File: config.mk
export PLATFORM = ihp-sg13g2
export DESIGN_NAME = mem_bus_arbiter
export DESIGN_NICKNAME = d
export VERILOG_FILES = /design/src/rtl/mem_bus_arbiter.sv
export SDC_FILE = /design/constraint.sdc
export NUM_CORES = 1
export LEC_CHECK = 0
export BUFFER_PORTS_ARGS = -buffer_cell sg13g2_buf_1
export CAP_MARGIN = 20
export CELL_PAD_IN_SITES_DETAIL_PLACEMENT = 0
export CELL_PAD_IN_SITES_GLOBAL_PLACEMENT = 1
export CORE_MARGIN = 24
export CORE_UTILIZATION = 40
export CTS_CLUSTER_DIAMETER = 120
export DETAILED_ROUTE_END_ITERATION = 8
export PLACE_DENSITY_LB_ADDON = 0.1
export SKIP_CTS_REPAIR_TIMING = 1
export SLEW_MARGIN = 0
export SYNTH_ARGS = -nofsm -noshare
export SYNTH_HDL_FRONTEND = slang
export SYNTH_SLANG_ARGS = --single-unit
File: constraint.sdc
create_clock -name clk -period 2.3 [get_ports clk]
set_input_delay 0 -clock clk [delete_from_list [all_inputs] [get_ports clk]]
set_output_delay 0 -clock clk [all_outputs]
set_load 0.02 [all_outputs]
File: src/rtl/mem_bus_arbiter.sv
// mem_bus_arbiter: two-port (data cache / instruction cache) arbiter onto a
// single external memory bus. One transaction at a time, IDLE -> BUSY -> DONE,
// round-robin on simultaneous requests.
// Optional feature: define ARB_TIMEOUT_EN to enable the BUSY-state watchdog
// (TIMEOUT_CYCLES); without it err is tied low and BUSY waits for mem_ack.
module mem_bus_arbiter #(
   parameter int ADDR_W         = 9,
   parameter int DATA_W         = 8,
   parameter int TIMEOUT_CYCLES = 15
) (
   input  logic              clk,
   input  logic              reset,
   input  logic              req0,
   input  logic              rw0,
   input  logic [ADDR_W-1:0] addr0,
   input  logic [DATA_W-1:0] wdata0,
   output logic              gnt0,
   input  logic              req1,
   input  logic              rw1,
   input  logic [ADDR_W-1:0] addr1,
   input  logic [DATA_W-1:0] wdata1,
   output logic              gnt1,
   output logic [DATA_W-1:0] rdata,
   output logic              mem_req,
   output logic              mem_rw,
   output logic [ADDR_W-1:0] mem_addr,
   output logic [DATA_W-1:0] mem_wdata,
   input  logic [DATA_W-1:0] mem_rdata,
   input  logic              mem_ack,
   output logic              err
);

   typedef enum logic [1:0] {IDLE, BUSY, DONE} state_t;

   state_t            state, state_nxt;
   logic              owner;        // 0 = port 0, 1 = port 1
   logic              last_served;  // port granted most recently
   logic              pick;         // owner chosen from the current requests
   logic              rw_q;
   logic [ADDR_W-1:0] addr_q;
   logic [DATA_W-1:0] wdata_q;
   logic [DATA_W-1:0] rdata_q;
   logic              tmo_hit;      // watchdog expiry in this BUSY cycle

   // On a tie the port not served last wins; otherwise whoever is asking.
   assign pick = (req0 && req1) ? ~last_served : req1;

`ifdef ARB_TIMEOUT_EN
   localparam int CNT_W = (TIMEOUT_CYCLES > 1) ? $clog2(TIMEOUT_CYCLES + 1) : 1;

   logic [CNT_W-1:0] tcnt;
   logic             err_q;

   assign tmo_hit = (tcnt == CNT_W'(TIMEOUT_CYCLES - 1)) && !mem_ack;

   // Watchdog: counts BUSY cycles, remembers an expiry until DONE is left.
   always_ff @(posedge clk or negedge reset) begin
      if (!reset) begin
         tcnt  <= '0;
         err_q <= 1'b0;
      end else begin
         if (state == BUSY) tcnt <= tcnt + 1'b1;
         else               tcnt <= '0;
         if (state == BUSY && tmo_hit) err_q <= 1'b1;
         else if (state == IDLE)       err_q <= 1'b0;
      end
   end

   assign err = err_q && (state == DONE);
`else
   assign tmo_hit = 1'b0;
   assign err     = 1'b0;
`endif

   // State register; reset returns to IDLE and abandons any open transaction.
   always_ff @(posedge clk or negedge reset) begin
      if (!reset) state <= IDLE;
      else        state <= state_nxt;
   end

   // Next-state and bus/grant outputs, all decoded from the current state.
   always_comb begin
      state_nxt = state;
      mem_req   = 1'b0;
      gnt0      = 1'b0;
      gnt1      = 1'b0;
      case (state)
         IDLE: if (req0 || req1) state_nxt = BUSY;
         BUSY: begin
            mem_req = 1'b1;
            if (mem_ack || tmo_hit) state_nxt = DONE;
         end
         DONE: begin
            gnt0      = ~owner;
            gnt1      = owner;
            state_nxt = IDLE;
         end
         default: state_nxt = IDLE;
      endcase
   end

   // Transaction registers: capture the owner's request, return read data.
   always_ff @(posedge clk or negedge reset) begin
      if (!reset) begin
         owner       <= 1'b0;
         last_served <= 1'b1;
         rw_q        <= 1'b0;
         addr_q      <= '0;
         wdata_q     <= '0;
         rdata_q     <= '0;
      end else begin
         case (state)
            IDLE: if (req0 || req1) begin
               owner   <= pick;
               rw_q    <= pick ? rw1    : rw0;
               addr_q  <= pick ? addr1  : addr0;
               wdata_q <= pick ? wdata1 : wdata0;
            end
            BUSY: begin
               if (mem_ack) begin
                  if (!rw_q) rdata_q <= mem_rdata;
               end else if (tmo_hit) begin
                  rdata_q <= '0;
               end
            end
            DONE: last_served <= owner;
            default: ;
         endcase
      end
   end

   assign mem_rw    = rw_q;
   assign mem_addr  = addr_q;
   assign mem_wdata = wdata_q;
   assign rdata     = rdata_q;

endmodule

File: ihp-sg13g2_excerpts/config.mk
# From ihp-sg13g2/config.mk (excerpt)
# The design's config.mk overrides what is set with ?=.
export DONT_USE_CELLS += \
sg13g2_lgcp_1 \
sg13g2_sighold \
sg13g2_slgcp_1 \
sg13g2_dfrbp_2
export IO_PLACER_V ?= Metal2
export IO_PLACER_H ?= Metal3
export CORE_MARGIN ?= 17.5
export PLACE_DENSITY ?= 0.65
export MIN_ROUTING_LAYER    ?= Metal2
export MAX_ROUTING_LAYER    ?= Metal5
File: ihp-sg13g2_excerpts/tech.lef
# From ihp-sg13g2/lef/sg13g2_tech.lef (excerpt)
LAYER Metal2
  TYPE ROUTING ;
  DIRECTION VERTICAL ;
  PITCH 0.48 ;
  WIDTH 0.20 ;
END Metal2
LAYER Metal3
  TYPE ROUTING ;
  DIRECTION HORIZONTAL ;
  PITCH 0.42 ;
  WIDTH 0.20 ;
END Metal3
LAYER Metal4
  TYPE ROUTING ;
  DIRECTION VERTICAL ;
  PITCH 0.48 ;
  WIDTH 0.20 ;
END Metal4
LAYER Metal5
  TYPE ROUTING ;
  DIRECTION HORIZONTAL ;
  PITCH 0.42 ;
  WIDTH 0.20 ;
END Metal5
# From ihp-sg13g2/lef/sg13g2_stdcell.lef (excerpt)
SITE CoreSite
  CLASS CORE ;
  SIZE 0.48 BY 3.78 ;
END CoreSite
File: ihp-sg13g2_excerpts/setRC.tcl
# From ihp-sg13g2/setRC.tcl (excerpt)
# kohm/um and pF/um, for estimates until the routed wires are extracted.
set_layer_rc -layer Metal2 -resistance 2.53519E-03 -capacitance 1.69121E-04
set_layer_rc -layer Metal3 -resistance 1.54329E-03 -capacitance 1.82832E-04
set_layer_rc -layer Metal4 -resistance 6.31424E-04 -capacitance 1.66454E-04
set_layer_rc -layer Metal5 -resistance 6.84051E-04 -capacitance 8.57431E-05
set_wire_rc -signal -resistance 2.07259E-03 -capacitance 1.73072E-04
set_wire_rc -clock -resistance 2.48603E-03 -capacitance 1.44812E-04
File: ihp-sg13g2_excerpts/cells.lib
/* Excerpt of the cell library that the flow read, with its values unchanged. It holds, for a
   selection of cell families, the type with the most total area after synthesis of run 1. Some
   cells of the worst setup path after layout of run 1 are included. Some of that path's arcs have
   their delay table, with only the index points near the path's slews and loads. Of an arc's
   conditions, only those that set its delay on the path are kept. Everything else is left out. */
/* ihp-sg13g2/lib/sg13g2_stdcell_typ_1p20V_25C.lib */
library (sg13g2_stdcell_typ_1p20V_25C) {
  delay_model : table_lookup;
  capacitive_load_unit (1,pf);
  leakage_power_unit : "1pW";
  time_unit : "1ns";
  voltage_unit : "1V";
  nom_temperature : 25;
  nom_voltage : 1.2;
  operating_conditions (sg13g2_stdcell_typ_1p20V_25C) {
    process : 1;
    temperature : 25;
    voltage : 1.2;
  }
  lu_table_template (TIMING_DELAY_7x7ds1) {
    variable_1 : input_net_transition;
    variable_2 : total_output_net_capacitance;
  }
  cell (sg13g2_a221oi_1) {
    area : 14.5152;
    cell_leakage_power : 157.856;
    pin (Y) {
      direction : "output";
      function : "!((A1*A2)+(B1*B2)+C1)";
      max_capacitance : 0.3;
      timing () {
        related_pin : "C1";
        timing_sense : negative_unate;
        timing_type : combinational;
        when : "(!A1 * !A2 * B1 * !B2)";
        cell_rise (TIMING_DELAY_7x7ds1) {
          index_1 ("0.0966, 0.174");
          index_2 ("0.001, 0.0234");
          values ( \
            "0.0892334, 0.26018", \
            "0.109292, 0.292247" \
          );
        }
      }
    }
    pin (A1) {
      direction : "input";
      capacitance : 0.00296655;
    }
    pin (A2) {
      direction : "input";
      capacitance : 0.00300247;
    }
    pin (B1) {
      direction : "input";
      capacitance : 0.00292453;
    }
    pin (B2) {
      direction : "input";
      capacitance : 0.00302059;
    }
    pin (C1) {
      direction : "input";
      capacitance : 0.0028559;
    }
  }
  cell (sg13g2_a22oi_1) {
    area : 10.8486;
    pin (Y) {
      direction : "output";
      function : "!((A1*A2)+(B1*B2))";
      max_capacitance : 0.3;
      timing () {
        related_pin : "B2";
        timing_sense : negative_unate;
        timing_type : combinational;
        when : "(A1 * !A2)";
        cell_fall (TIMING_DELAY_7x7ds1) {
          index_1 ("0.0966, 0.174");
          index_2 ("0.001, 0.0234, 0.039");
          values ( \
            "0.0598503, 0.170419, 0.23514", \
            "0.0741788, 0.206527, 0.275347" \
          );
        }
      }
    }
    pin (A1) {
      direction : "input";
      capacitance : 0.00310361;
    }
    pin (A2) {
      direction : "input";
      capacitance : 0.00309569;
    }
    pin (B1) {
      direction : "input";
      capacitance : 0.00303787;
    }
    pin (B2) {
      direction : "input";
      capacitance : 0.00301539;
    }
  }
  cell (sg13g2_and2_1) {
    area : 9.072;
    cell_leakage_power : 137.61;
    pin (X) {
      direction : "output";
      function : "(A*B)";
      max_capacitance : 0.3;
    }
    pin (A) {
      direction : "input";
      capacitance : 0.00254256;
    }
    pin (B) {
      direction : "input";
      capacitance : 0.00253612;
    }
  }
  cell (sg13g2_buf_1) {
    area : 7.2576;
    pin (X) {
      direction : "output";
      function : "A";
      max_capacitance : 0.3;
      timing () {
        related_pin : "A";
        timing_sense : positive_unate;
        timing_type : combinational;
        cell_fall (TIMING_DELAY_7x7ds1) {
          index_1 ("0.0186, 0.0966, 0.174");
          index_2 ("0.001, 0.0234, 0.039");
          values ( \
            "0.0526983, 0.107891, 0.142774", \
            "0.0854813, 0.142136, 0.177085", \
            "0.105421, 0.163464, 0.198522" \
          );
        }
      }
    }
    pin (A) {
      direction : "input";
      capacitance : 0.00226339;
    }
  }
  cell (sg13g2_dfrbpq_1) {
    area : 48.9888;
    cell_leakage_power : 510.516;
    pin (Q) {
      direction : "output";
      function : "IQ";
      max_capacitance : 0.3;
      timing () {
        related_pin : "CLK";
        timing_sense : non_unate;
        timing_type : rising_edge;
        cell_fall (TIMING_DELAY_7x7ds1) {
          index_1 ("0.0186, 0.0966");
          index_2 ("0.001, 0.0234, 0.039");
          values ( \
            "0.154285, 0.209118, 0.243731", \
            "0.191894, 0.246853, 0.281603" \
          );
        }
      }
    }
    pin (CLK) {
      direction : "input";
      capacitance : 0.00276968;
    }
    pin (D) {
      direction : "input";
      capacitance : 0.00141962;
    }
    pin (RESET_B) {
      direction : "input";
      capacitance : 0.00508666;
    }
    ff (IQ,IQN) {
      clear : "RESET_B'";
      clocked_on : "CLK";
      next_state : "D";
    }
  }
  cell (sg13g2_or2_2) {
    area : 10.8864;
    pin (X) {
      direction : "output";
      function : "(A+B)";
      max_capacitance : 0.6;
      timing () {
        related_pin : "A";
        timing_sense : positive_unate;
        timing_type : combinational;
        cell_fall (TIMING_DELAY_7x7ds1) {
          index_1 ("0.0186, 0.0966");
          index_2 ("0.001, 0.0468, 0.078");
          values ( \
            "0.120569, 0.199018, 0.236608", \
            "0.151225, 0.230196, 0.268125" \
          );
        }
      }
    }
    pin (A) {
      direction : "input";
      capacitance : 0.00245609;
    }
    pin (B) {
      direction : "input";
      capacitance : 0.00228363;
    }
  }
}
Use of the excerpt's cells after synthesis of run 1
{"cell_type": "dfrbpq_1", "n": 30, "area_um2": 1469.7}
{"cell_type": "a221oi_1", "n": 18, "area_um2": 261.3}
{"cell_type": "a22oi_1", "n": 18, "area_um2": 195.3}
{"cell_type": "and2_1", "n": 20, "area_um2": 181.4}
{"cell_type": "buf_1", "n": 2, "area_um2": 14.5}
{"cell_type": "or2_2", "n": 1, "area_um2": 10.9}
{"cell_type": "types not in the excerpt (17)", "n": 75, "area_um2": 803.8}
{"cell_type": "total", "n": 164, "area_um2": 2936.8}

Cell delays on the worst setup path of the routed design of run 1
With extracted wires. A load is pins plus wire; the timer also models wire resistance, so a delay can differ from the table's value at that load.
{"block": "layout_path_start", "kind": "reg2reg", "launch_clk_at_ns": 0.2162}
{"cell_type": "dfrbpq_1", "arc": "CLK to Q", "edge_in_out": "rise to fall", "input_wire_delay_ns": 0.0000, "input_transition_ns": 0.0354, "load_cap_pF": 0.0127, "cell_delay_ns": 0.1910}
{"cell_type": "or2_2", "arc": "A to X", "edge_in_out": "fall to fall", "input_wire_delay_ns": 0.0001, "input_transition_ns": 0.0473, "load_cap_pF": 0.0282, "cell_delay_ns": 0.1784}
{"cell_type": "buf_1", "arc": "A to X", "edge_in_out": "fall to fall", "input_wire_delay_ns": 0.0003, "input_transition_ns": 0.0702, "load_cap_pF": 0.0314, "cell_delay_ns": 0.1482}
{"cell_type": "buf_1", "arc": "A to X", "edge_in_out": "fall to fall", "input_wire_delay_ns": 0.0002, "input_transition_ns": 0.1029, "load_cap_pF": 0.0328, "cell_delay_ns": 0.1646}
{"cell_type": "a221oi_1", "arc": "C1 to Y", "edge_in_out": "fall to rise", "input_wire_delay_ns": 0.0004, "input_transition_ns": 0.1075, "load_cap_pF": 0.0060, "cell_delay_ns": 0.1306}
{"cell_type": "a22oi_1", "arc": "B2 to Y", "edge_in_out": "rise to fall", "input_wire_delay_ns": 0.0000, "input_transition_ns": 0.1427, "load_cap_pF": 0.0041, "cell_delay_ns": 0.0854}
{"block": "layout_capture", "arrival_ns": 1.1157, "required_ns": 2.3869, "setup_slack_ns": 1.2712}

==> impl_metrics.env, run 1 <==
export IMPL_worst_r2r_endpoint="mem_addr[5]"
export IMPL_cts_tree="built"
export IMPL_timing_fmax_mhz=972
export IMPL_use_metal4_pct=0
export IMPL_die_h_um=134
export IMPL_htree_levels=3
export IMPL_io_buffer_count=77
export IMPL_min_path_type="input pin to asynchronous set/reset pin"
export IMPL_final_hold_violation_count=0
export IMPL_diodes=0
export IMPL_insertion_delay_ps=220
export IMPL_grt_pass1_wl_mm=11.0
export IMPL_slew_headroom_pct=90.4
export IMPL_yosysTopAreaCellShare_pct=50.0
export IMPL_metal3_length_mm=3.20
export IMPL_grt_max_degree=9
export IMPL_avgViaCountPerCell=5.65
export IMPL_reg2reg_from="state[1]"
export IMPL_fin_crit_sh_pct=44.7
export IMPL_power_leakage_uw=0.220
export IMPL_p_per_area_nw_per_um2=534
export IMPL_setup_violations=0
export IMPL_yosysWarnings=1
export IMPL_hold_slack_ps=16.2
export IMPL_drt_pass1_iterations=4
export IMPL_cts_sinks=30
export IMPL_cts_root_buf="buf_4"
export IMPL_period_minus_slack_ps=1030
export IMPL_drv_cap=0
export IMPL_cp_end_kind="flip-flop"
export IMPL_nWellTaps=0
export IMPL_num_vias=1598
export IMPL_die_w_um=134
export IMPL_cp_max_fo=8
export IMPL_initial_core_util_pct=41.3
export IMPL_ys_seq_area_share_pct=50.0
export IMPL_status="completed"
export IMPL_areaGrowthSynthToFinish_pct=35.2
export IMPL_wl_metal2_mm=4.41
export IMPL_synthMostInstantiatedCell="dfrbpq_1"
export IMPL_wl_mm=7.82
export IMPL_drc_errors=0
export IMPL_grt_overflow_total=0
export IMPL_drive_above_1_share_pct=4.59
export IMPL_n_fill_cell=407
export IMPL_wire_per_inst_um=27.6
export IMPL_avgSynthCellArea_sq_um=17.9
export IMPL_cp_required_ps=2390
export IMPL_place_gp_congestion=0.563
export IMPL_syn_area_sq_um=2940
export IMPL_synth_common_cells="dfrbpq_1, and2_1"
export IMPL_critical_path_arrival_ps=1120
export IMPL_cts_max_path_buffers=2
export IMPL_fin_skew_ps=6.86
export IMPL_grt_usage_pct=5.80
export IMPL_synth_cell_types=23
export IMPL_wl_metal4_um=205
export IMPL_grt_util_metal3_pct=8.72
export IMPL_netlist_instances=164
export IMPL_reg2regPathDepth=5
export IMPL_hpwl_mm=6.21
export IMPL_drt_iter0_drc=150
export IMPL_start_kind="flip-flop"
export IMPL_power_total_uw=2120
export IMPL_synth_area_top_cells="dfrbpq_1, a221oi_1, a22oi_1, and2_1, o21ai_1"
export IMPL_grt_pass1_vias=1582
export IMPL_grt_busiest_layer="Metal2"
export IMPL_drv_fanout=0
export IMPL_grtUsagemetal2_pct=15.2
export IMPL_worstMarginPinSlew_ps=241
export IMPL_pin_count=79
export IMPL_setup_tns_ps=0
export IMPL_maxSlewViolCount=0
export IMPL_finalNetCount=332
export IMPL_coreArea_sq_um=7110
export IMPL_antenna_found_initial=0
export IMPL_worstSetupPathType="flip-flop to flip-flop"
export IMPL_synth_seq_cells=30
export IMPL_clk_pin_slew_ps=40
export IMPL_synth_area_leader_cell="dfrbpq_1"
export IMPL_synthFlopType="dfrbpq_1"
export IMPL_postSynthNetCount=213
export IMPL_reg2reg_slack_ps=1270
export IMPL_cts_buffers=9
export IMPL_ant_nets=0
export IMPL_dieArea_sq_um=17900
export IMPL_rsz0062_at_grt="no"
export IMPL_vdd_drop_max_mv=3.44
export IMPL_fp_row_count=22
[placed cells by master (no fill, tap or decap), types with 2 or more instances in the layout]
cell type      instances
nand2b_1               2
dfrbpq_1              30
a22oi_1               18
buf_4                  9
dlygate4sd3_1         27
buf_1                 98
nor2_1                 2
and2_1                20
o21ai_1               18
a221oi_1              18
inv_1                 20
a21o_1                 2
mux2_1                 8
nor2b_1                3
[metal layers]
metal | part of all wire (%) | vias up
Metal5 | 0 | -
Metal4 | 2.6 | 0
Metal3 | 41 | 44
Metal2 | 56 | 706
Metal1 | - | 848
[critical path, stage by stage (launching register included)]
cell and delay (ps):
dfrbpq_1 190, or2_2 180, buf_1 150, buf_1 160
a221oi_1 130, a22oi_1 90
[cells by family after synthesis]
kind of cell,synth area share (%)
and+or+nand+nor,10.0
DFF,50.0
buffers and inverters,12.8
other,0.247
muxes,4.94
AOI/OAI and AO/OA,22.0
[stage by stage]
| stage | instance area, sq um | worst slack, ps | std cells | util (%) |
|---|---|---|---|---|
| after floorplan | 2940 | 1430 | 164 | - |
| after global placement | 3390 | 1300 | 245 | 47.7 |
| after detailed placement | 3390 | 1230 | 245 | 47.7 |
| after CTS | 3530 | 1270 | 256 | 49.7 |
| after global routing | 3970 | 1160 | 283 | 55.9 |
| final | 3970 | 1270 | 283 | 55.9 |
[cell type report]
class,count,area (sq um),area share [%]
clock buffer,9,131,3.29
clock inverter,2,10.9,0.274
inverter,20,116,2.92
multi-input combinational,96,1090,27.3
sequential,30,1470,37.0
tie,1,7.26,0.183
timing repair buffer,125,1150,29.0
[power by group]
| part | switching [uW] | total [uW] | internal, uW |
|---|---|---|---|
| clock network | 126 | 272 | 145 |
| registers | 76.4 | 1130 | 1050 |
| logic | 440 | 725 | 285 |
[sequential cells by signal, indices dropped and copies added, names as in the netlist]
signal,cells
mem_addr,9
mem_wdata,8
rdata,8
state,2
last_served,1
mem_rw,1
owner,1
[worst max-delay path by stage]
| stage | startpoint | endpoint | slack [ps] | cells past startpoint |
|---|---|---|---|---|
| after floorplan | state[0] | rdata[0] | 1430 | 4 |
| after global placement | state[1] | owner | 1300 | 4 |
| after detailed placement | req1 | mem_addr[5] | 1230 | 7 |
| after CTS | state[1] | mem_addr[5] | 1270 | 5 |
| after global routing | state[1] | mem_addr[5] | 1160 | 5 |
| final | state[1] | mem_addr[5] | 1270 | 5 |
Note: power is estimated with default switching activity, not from simulation.
==> run 2, diff against run 1 <==
CORE_UTILIZATION = 34   (was 40)
clock period = 0.9 ns   (was 2.3 ns; I/O delays follow)
==> run 2 against run 1 <==
Against the previous run: cell area grew 3.7%; worst setup slack worse by 1200 ps; clock power grew to 2.6 times the previous value; clock-buffer cell count did not move; register-to-register slack worse by 1200 ps; critical path depth is 1 lower; routed wire length up 0.87%; die area grew 11%; sequential share of layout area decreased by 1.2 points; global-route usage down 0.33 points; largest cell class unchanged; highest routed layer unchanged.
==> impl_metrics.env, run 2 (same netlist as run 1, synthesis figures left out) <==
export IMPL_grt_max_degree=9
export IMPL_largest_register_ffs=9
export IMPL_vdd_drop_max_mv=24.5
export IMPL_drt_iter0_drc=67
export IMPL_final_cell_mix="buf_1, dlygate4sd3_1, dfrbpq_1"
export IMPL_reg2reg_from="state[1]"
export IMPL_final_common_cell="buf_1"
export IMPL_p_per_area_nw_per_um2=1360
export IMPL_power_total_uw=5620
export IMPL_setup_violations=0
export IMPL_clk_pin_slew_ps=40
export IMPL_start_kind="flip-flop"
export IMPL_grt_usage_pct=5.47
export IMPL_antenna_found_initial=0
export IMPL_power_leakage_uw=0.268
export IMPL_cts_buffers=9
export IMPL_min_path_type="input pin to flip-flop"
export IMPL_drive_above_1_share_pct=11.3
export IMPL_cp_end_kind="flip-flop"
export IMPL_timing_fmax_mhz=1190
export IMPL_maxSlewViolCount=0
export IMPL_insertion_delay_ps=220
export IMPL_worstMarginPinSlew_ps=242
export IMPL_diodes=0
export IMPL_slew_headroom_pct=90.3
export IMPL_ant_nets=0
export IMPL_initial_core_util_pct=36.5
export IMPL_setup_tns_ps=0
export IMPL_wire_per_inst_um=27.1
export IMPL_cp_max_fo=7
export IMPL_holdPathStages=4
export IMPL_critical_path_arrival_ps=950
export IMPL_place_gp_congestion=0.547
export IMPL_pin_count=79
export IMPL_hpwl_mm=6.32
export IMPL_drc_errors=0
export IMPL_coreArea_sq_um=8050
export IMPL_areaGrowthSynthToFinish_pct=40.3
export IMPL_drv_fanout=0
export IMPL_finalNetCount=340
export IMPL_grt_overflow_total=0
export IMPL_nWellTaps=0
export IMPL_dp_cells=253
export IMPL_drv_cap=0
export IMPL_worstSetupPathType="flip-flop to flip-flop"
export IMPL_io_buffer_count=77
export IMPL_status="completed"
export IMPL_grt_pass1_wl_mm=11.4
export IMPL_die_w_um=141
export IMPL_htree_levels=3
export IMPL_cts_sinks=30
export IMPL_hold_start="wdata1[1]"
export IMPL_avgViaCountPerCell=5.35
export IMPL_cp_required_ps=1010
export IMPL_fin_skew_ps=5.13
export IMPL_cts_tree="built"
export IMPL_final_instance_count_excl_fill=291
export IMPL_wl_mm=7.89
export IMPL_reg2regPathDepth=4
export IMPL_rsz0062_at_grt="yes"
export IMPL_fin_crit_sh_pct=93.3
export IMPL_cts_root_buf="buf_4"
export IMPL_die_h_um=141
export IMPL_worst_r2r_endpoint="owner"
export IMPL_dieArea_sq_um=19900
export IMPL_fp_row_count=23
export IMPL_cts_max_path_buffers=2
export IMPL_period_minus_slack_ps=839
export IMPL_drt_pass1_iterations=4
export IMPL_num_vias=1556
export IMPL_hold_end="mem_wdata[1]"
export IMPL_design_area_sq_um=4120
export IMPL_reg2reg_slack_ps=60
export IMPL_final_hold_violation_count=0
export IMPL_dpl_cell_area_sq_um=3480
export IMPL_grt_pass1_vias=1638
==> run 2: changes by cell type in the layout (fill, tap and decap cells not counted), moves of 2 or more <==
cell	previous run	this run
buf_2	0	8
buf_1	98	92
buf_4	9	13
dfrbpq_1	30	27
dfrbpq_2	0	3
buf_8	0	2
==> run 2: through the flow <==
step           hold WS [ps]  util [%]  setup slack, ps
4_1_cts               -62.6      45.0            -24.5
5_1_grt                88.8      51.2            -7.29
3_5_place_dp            179      43.2            -18.4
2_1_floorplan          86.5         -             33.6
3_3_place_gp            175      43.2             36.0
6_report               87.2      51.2             60.7
==> run 2: worst max path at each step <==
stage	startpoint	to	slack [ps]	cells after the start
finish	state[1]	owner	60	4
global route	last_served	mem_addr[1]	-7	5
CTS	state[0]	rdata[4]	-20	3
detailed placement	state[0]	rdata[2]	-20	3
global placement	state[0]	rdata[1]	40	3
floorplan	state[0]	rdata[0]	30	4
==> run 2: worst max-delay path: stages (launching register included) <==
cell and delay (ps):
dfrbpq_2 190, or2_2 160, a21o_1 130, buf_2 120, a21o_1 120
==> run 2: power breakdown <==
group | switching (uW) | internal (uW) | total [uW]
registers | 201 | 2690 | 2890
clock network | 334 | 371 | 706
logic | 1130 | 883 | 2020
==> run 2: final cells by class <==
| class | count | area [sq um] |
|---|---|---|
| inverters | 20 | 116 |
| clock buffers | 9 | 131 |
| multi-input cells | 96 | 1090 |
| clock inverters | 2 | 10.9 |
| tie cells | 1 | 7.26 |
| flip-flops and latches | 30 | 1480 |
| fillers | 490 | 3930 |
| repair buffers | 133 | 1290 |
==> run 2: layer usage <==
metal	vias up	wire length, um	track usage (%)
Metal5	-	0	0
Metal4	0	80	0
Metal3	22	3610	9.04
Metal2	674	4190	13.3
Metal1	860	-	-
==> run 3, diff against run 2 <==
CELL_PAD_IN_SITES_DETAIL_PLACEMENT = not set   (was 0)
CELL_PAD_IN_SITES_GLOBAL_PLACEMENT = not set   (was 1)
CORE_UTILIZATION = 49   (was 34)
PLACE_DENSITY = 0.82   (was not set)
PLACE_DENSITY_LB_ADDON = not set   (was 0.1)
clock period = 1.1 ns   (was 0.9 ns; I/O delays follow)
==> run 3 against run 2 <==
Against the previous run: register-to-register slack better by 70 ps; global-route usage rose by 0.88 points; non-clock buffer count down 5; cell count shrank 1.7%; die area fell by 21%; hold slack about the same; critical path type unchanged; highest routed layer unchanged.
==> impl_metrics.env, run 3 (same netlist as run 1, synthesis figures left out) <==
export IMPL_maxSlewViolCount=0
export IMPL_p_per_area_nw_per_um2=1120
export IMPL_insertion_delay_ps=220
export IMPL_slowest_stage="and3_1"
export IMPL_htree_levels=3
export IMPL_die_h_um=125
export IMPL_drt_iter0_drc=107
export IMPL_io_buffer_count=77
export IMPL_cp_end_kind="flip-flop"
export IMPL_drv_fanout=0
export IMPL_reg2regPathDepth=3
export IMPL_fin_crit_sh_pct=87.8
export IMPL_drc_errors=0
export IMPL_grt_overflow_total=0
export IMPL_wl_mm=8.09
export IMPL_reg2reg_from="state[0]"
export IMPL_worstMarginPinSlew_ps=224
export IMPL_grt_usage_pct=6.34
export IMPL_path_cells="nor2b_2, and3_1, mux2_1"
export IMPL_fin_skew_ps=4.98
export IMPL_hold_start="addr1[6]"
export IMPL_final_common_cell="buf_1"
export IMPL_hold_end="mem_addr[6]"
export IMPL_clk_pin_slew_ps=40
export IMPL_cts_buffers=9
export IMPL_status="completed"
export IMPL_finalNetCount=335
export IMPL_setup_tns_ps=0
export IMPL_wire_per_inst_um=28.3
export IMPL_pin_count=79
export IMPL_dieArea_sq_um=15700
export IMPL_power_leakage_uw=0.127
export IMPL_vdd_drop_max_mv=7.97
export IMPL_grt_max_degree=9
export IMPL_grt_pass1_wl_mm=10.5
export IMPL_cp_startpoint="state[0]"
export IMPL_coreArea_sq_um=5550
export IMPL_hpwl_mm=5.92
export IMPL_holdPathStages=4
export IMPL_worst_r2r_endpoint="rdata[0]"
export IMPL_drive_above_1_share_pct=6.29
export IMPL_dpl_worst_slack_ps=162
export IMPL_cts_root_buf="buf_4"
export IMPL_nWellTaps=0
export IMPL_cp_max_fo=8
export IMPL_avgViaCountPerCell=5.86
export IMPL_antenna_found_initial=0
export IMPL_min_path_type="input pin to flip-flop"
export IMPL_finalWorstSetupSlack_ps=134
export IMPL_cts_max_path_buffers=2
export IMPL_areaGrowthSynthToFinish_pct=36.3
export IMPL_grt_pass1_vias=1542
export IMPL_drt_pass1_iterations=4
export IMPL_fp_row_count=19
export IMPL_initial_core_util_pct=52.9
export IMPL_final_cell_mix="buf_1, dfrbpq_1, dlygate4sd3_1"
export IMPL_hold_slack_ps=87.3
export IMPL_worstSetupPathType="flip-flop to flip-flop"
export IMPL_cp_required_ps=1200
export IMPL_period_minus_slack_ps=966
export IMPL_final_hold_violation_count=0
export IMPL_drv_cap=0
export IMPL_diodes=0
export IMPL_num_vias=1675
export IMPL_largest_register_ffs=9
export IMPL_cpPeakStageDelay_ps=290
export IMPL_rsz0062_at_grt="no"
export IMPL_slew_headroom_pct=91.1
export IMPL_setup_violations=0
export IMPL_die_w_um=125
export IMPL_timing_fmax_mhz=1040
export IMPL_cts_tree="built"
export IMPL_ant_nets=0
export IMPL_critical_path_arrival_ps=1070
export IMPL_start_kind="flip-flop"
export IMPL_place_gp_congestion=0.553
export IMPL_reg2reg_slack_ps=130
export IMPL_cts_sinks=30
export IMPL_power_total_uw=4470
==> run 3: layout make-up <==
class / instances / area [sq um]
Fill cell: 254 / 1550
Sequential cell: 30 / 1470
Inverter: 20 / 116
Clock buffer: 9 / 131
Clock inverter: 2 / 10.9
Tie cell: 1 / 7.26
Multi-Input combinational cell: 96 / 1090
Timing Repair Buffer: 128 / 1180
==> run 3: per-layer routing <==
metal | global-route usage (%) | routed length, um
Metal2 | 16.7 | 4410
Metal3 | 9.23 | 3150
Metal4 | 0.353 | 528
Metal5 | 0 | 0
==> run 3: worst max path at each step <==
stage | to | slack (ps) | cells past startpoint
final | rdata[0] | 130 | 3
after global routing | rdata[0] | 90 | 3
after CTS | rdata[4] | 160 | 3
after detailed placement | rdata[4] | 160 | 3
after global placement | rdata[0] | 210 | 3
after floorplan | rdata[0] | 230 | 4
==> run 3: critical path, delay by kind of cell, from the launching register on <==
kind | cells | cell delay (ps)
AND/OR/NAND/NOR | 2 | 440
multiplexers | 1 | 210
flip-flops | 1 | 200
==> run 3: power by group <==
| group | internal [uW] | total (uW) | switching (uW) |
|---|---|---|---|
| clock network | 304 | 570 | 266 |
| registers | 2190 | 2370 | 175 |
| logic | 613 | 1530 | 916 |
==> run 3: per-stage QoR <==
step | utilization (%) | instance area (sq um) | instances
after floorplan | - | 2940 | 164
final | 72.1 | 4000 | 286
after CTS | 64.2 | 3560 | 259
after detailed placement | 61.6 | 3420 | 248
after global placement | 61.6 | 3420 | 248
after global routing | 72.1 | 4000 | 286
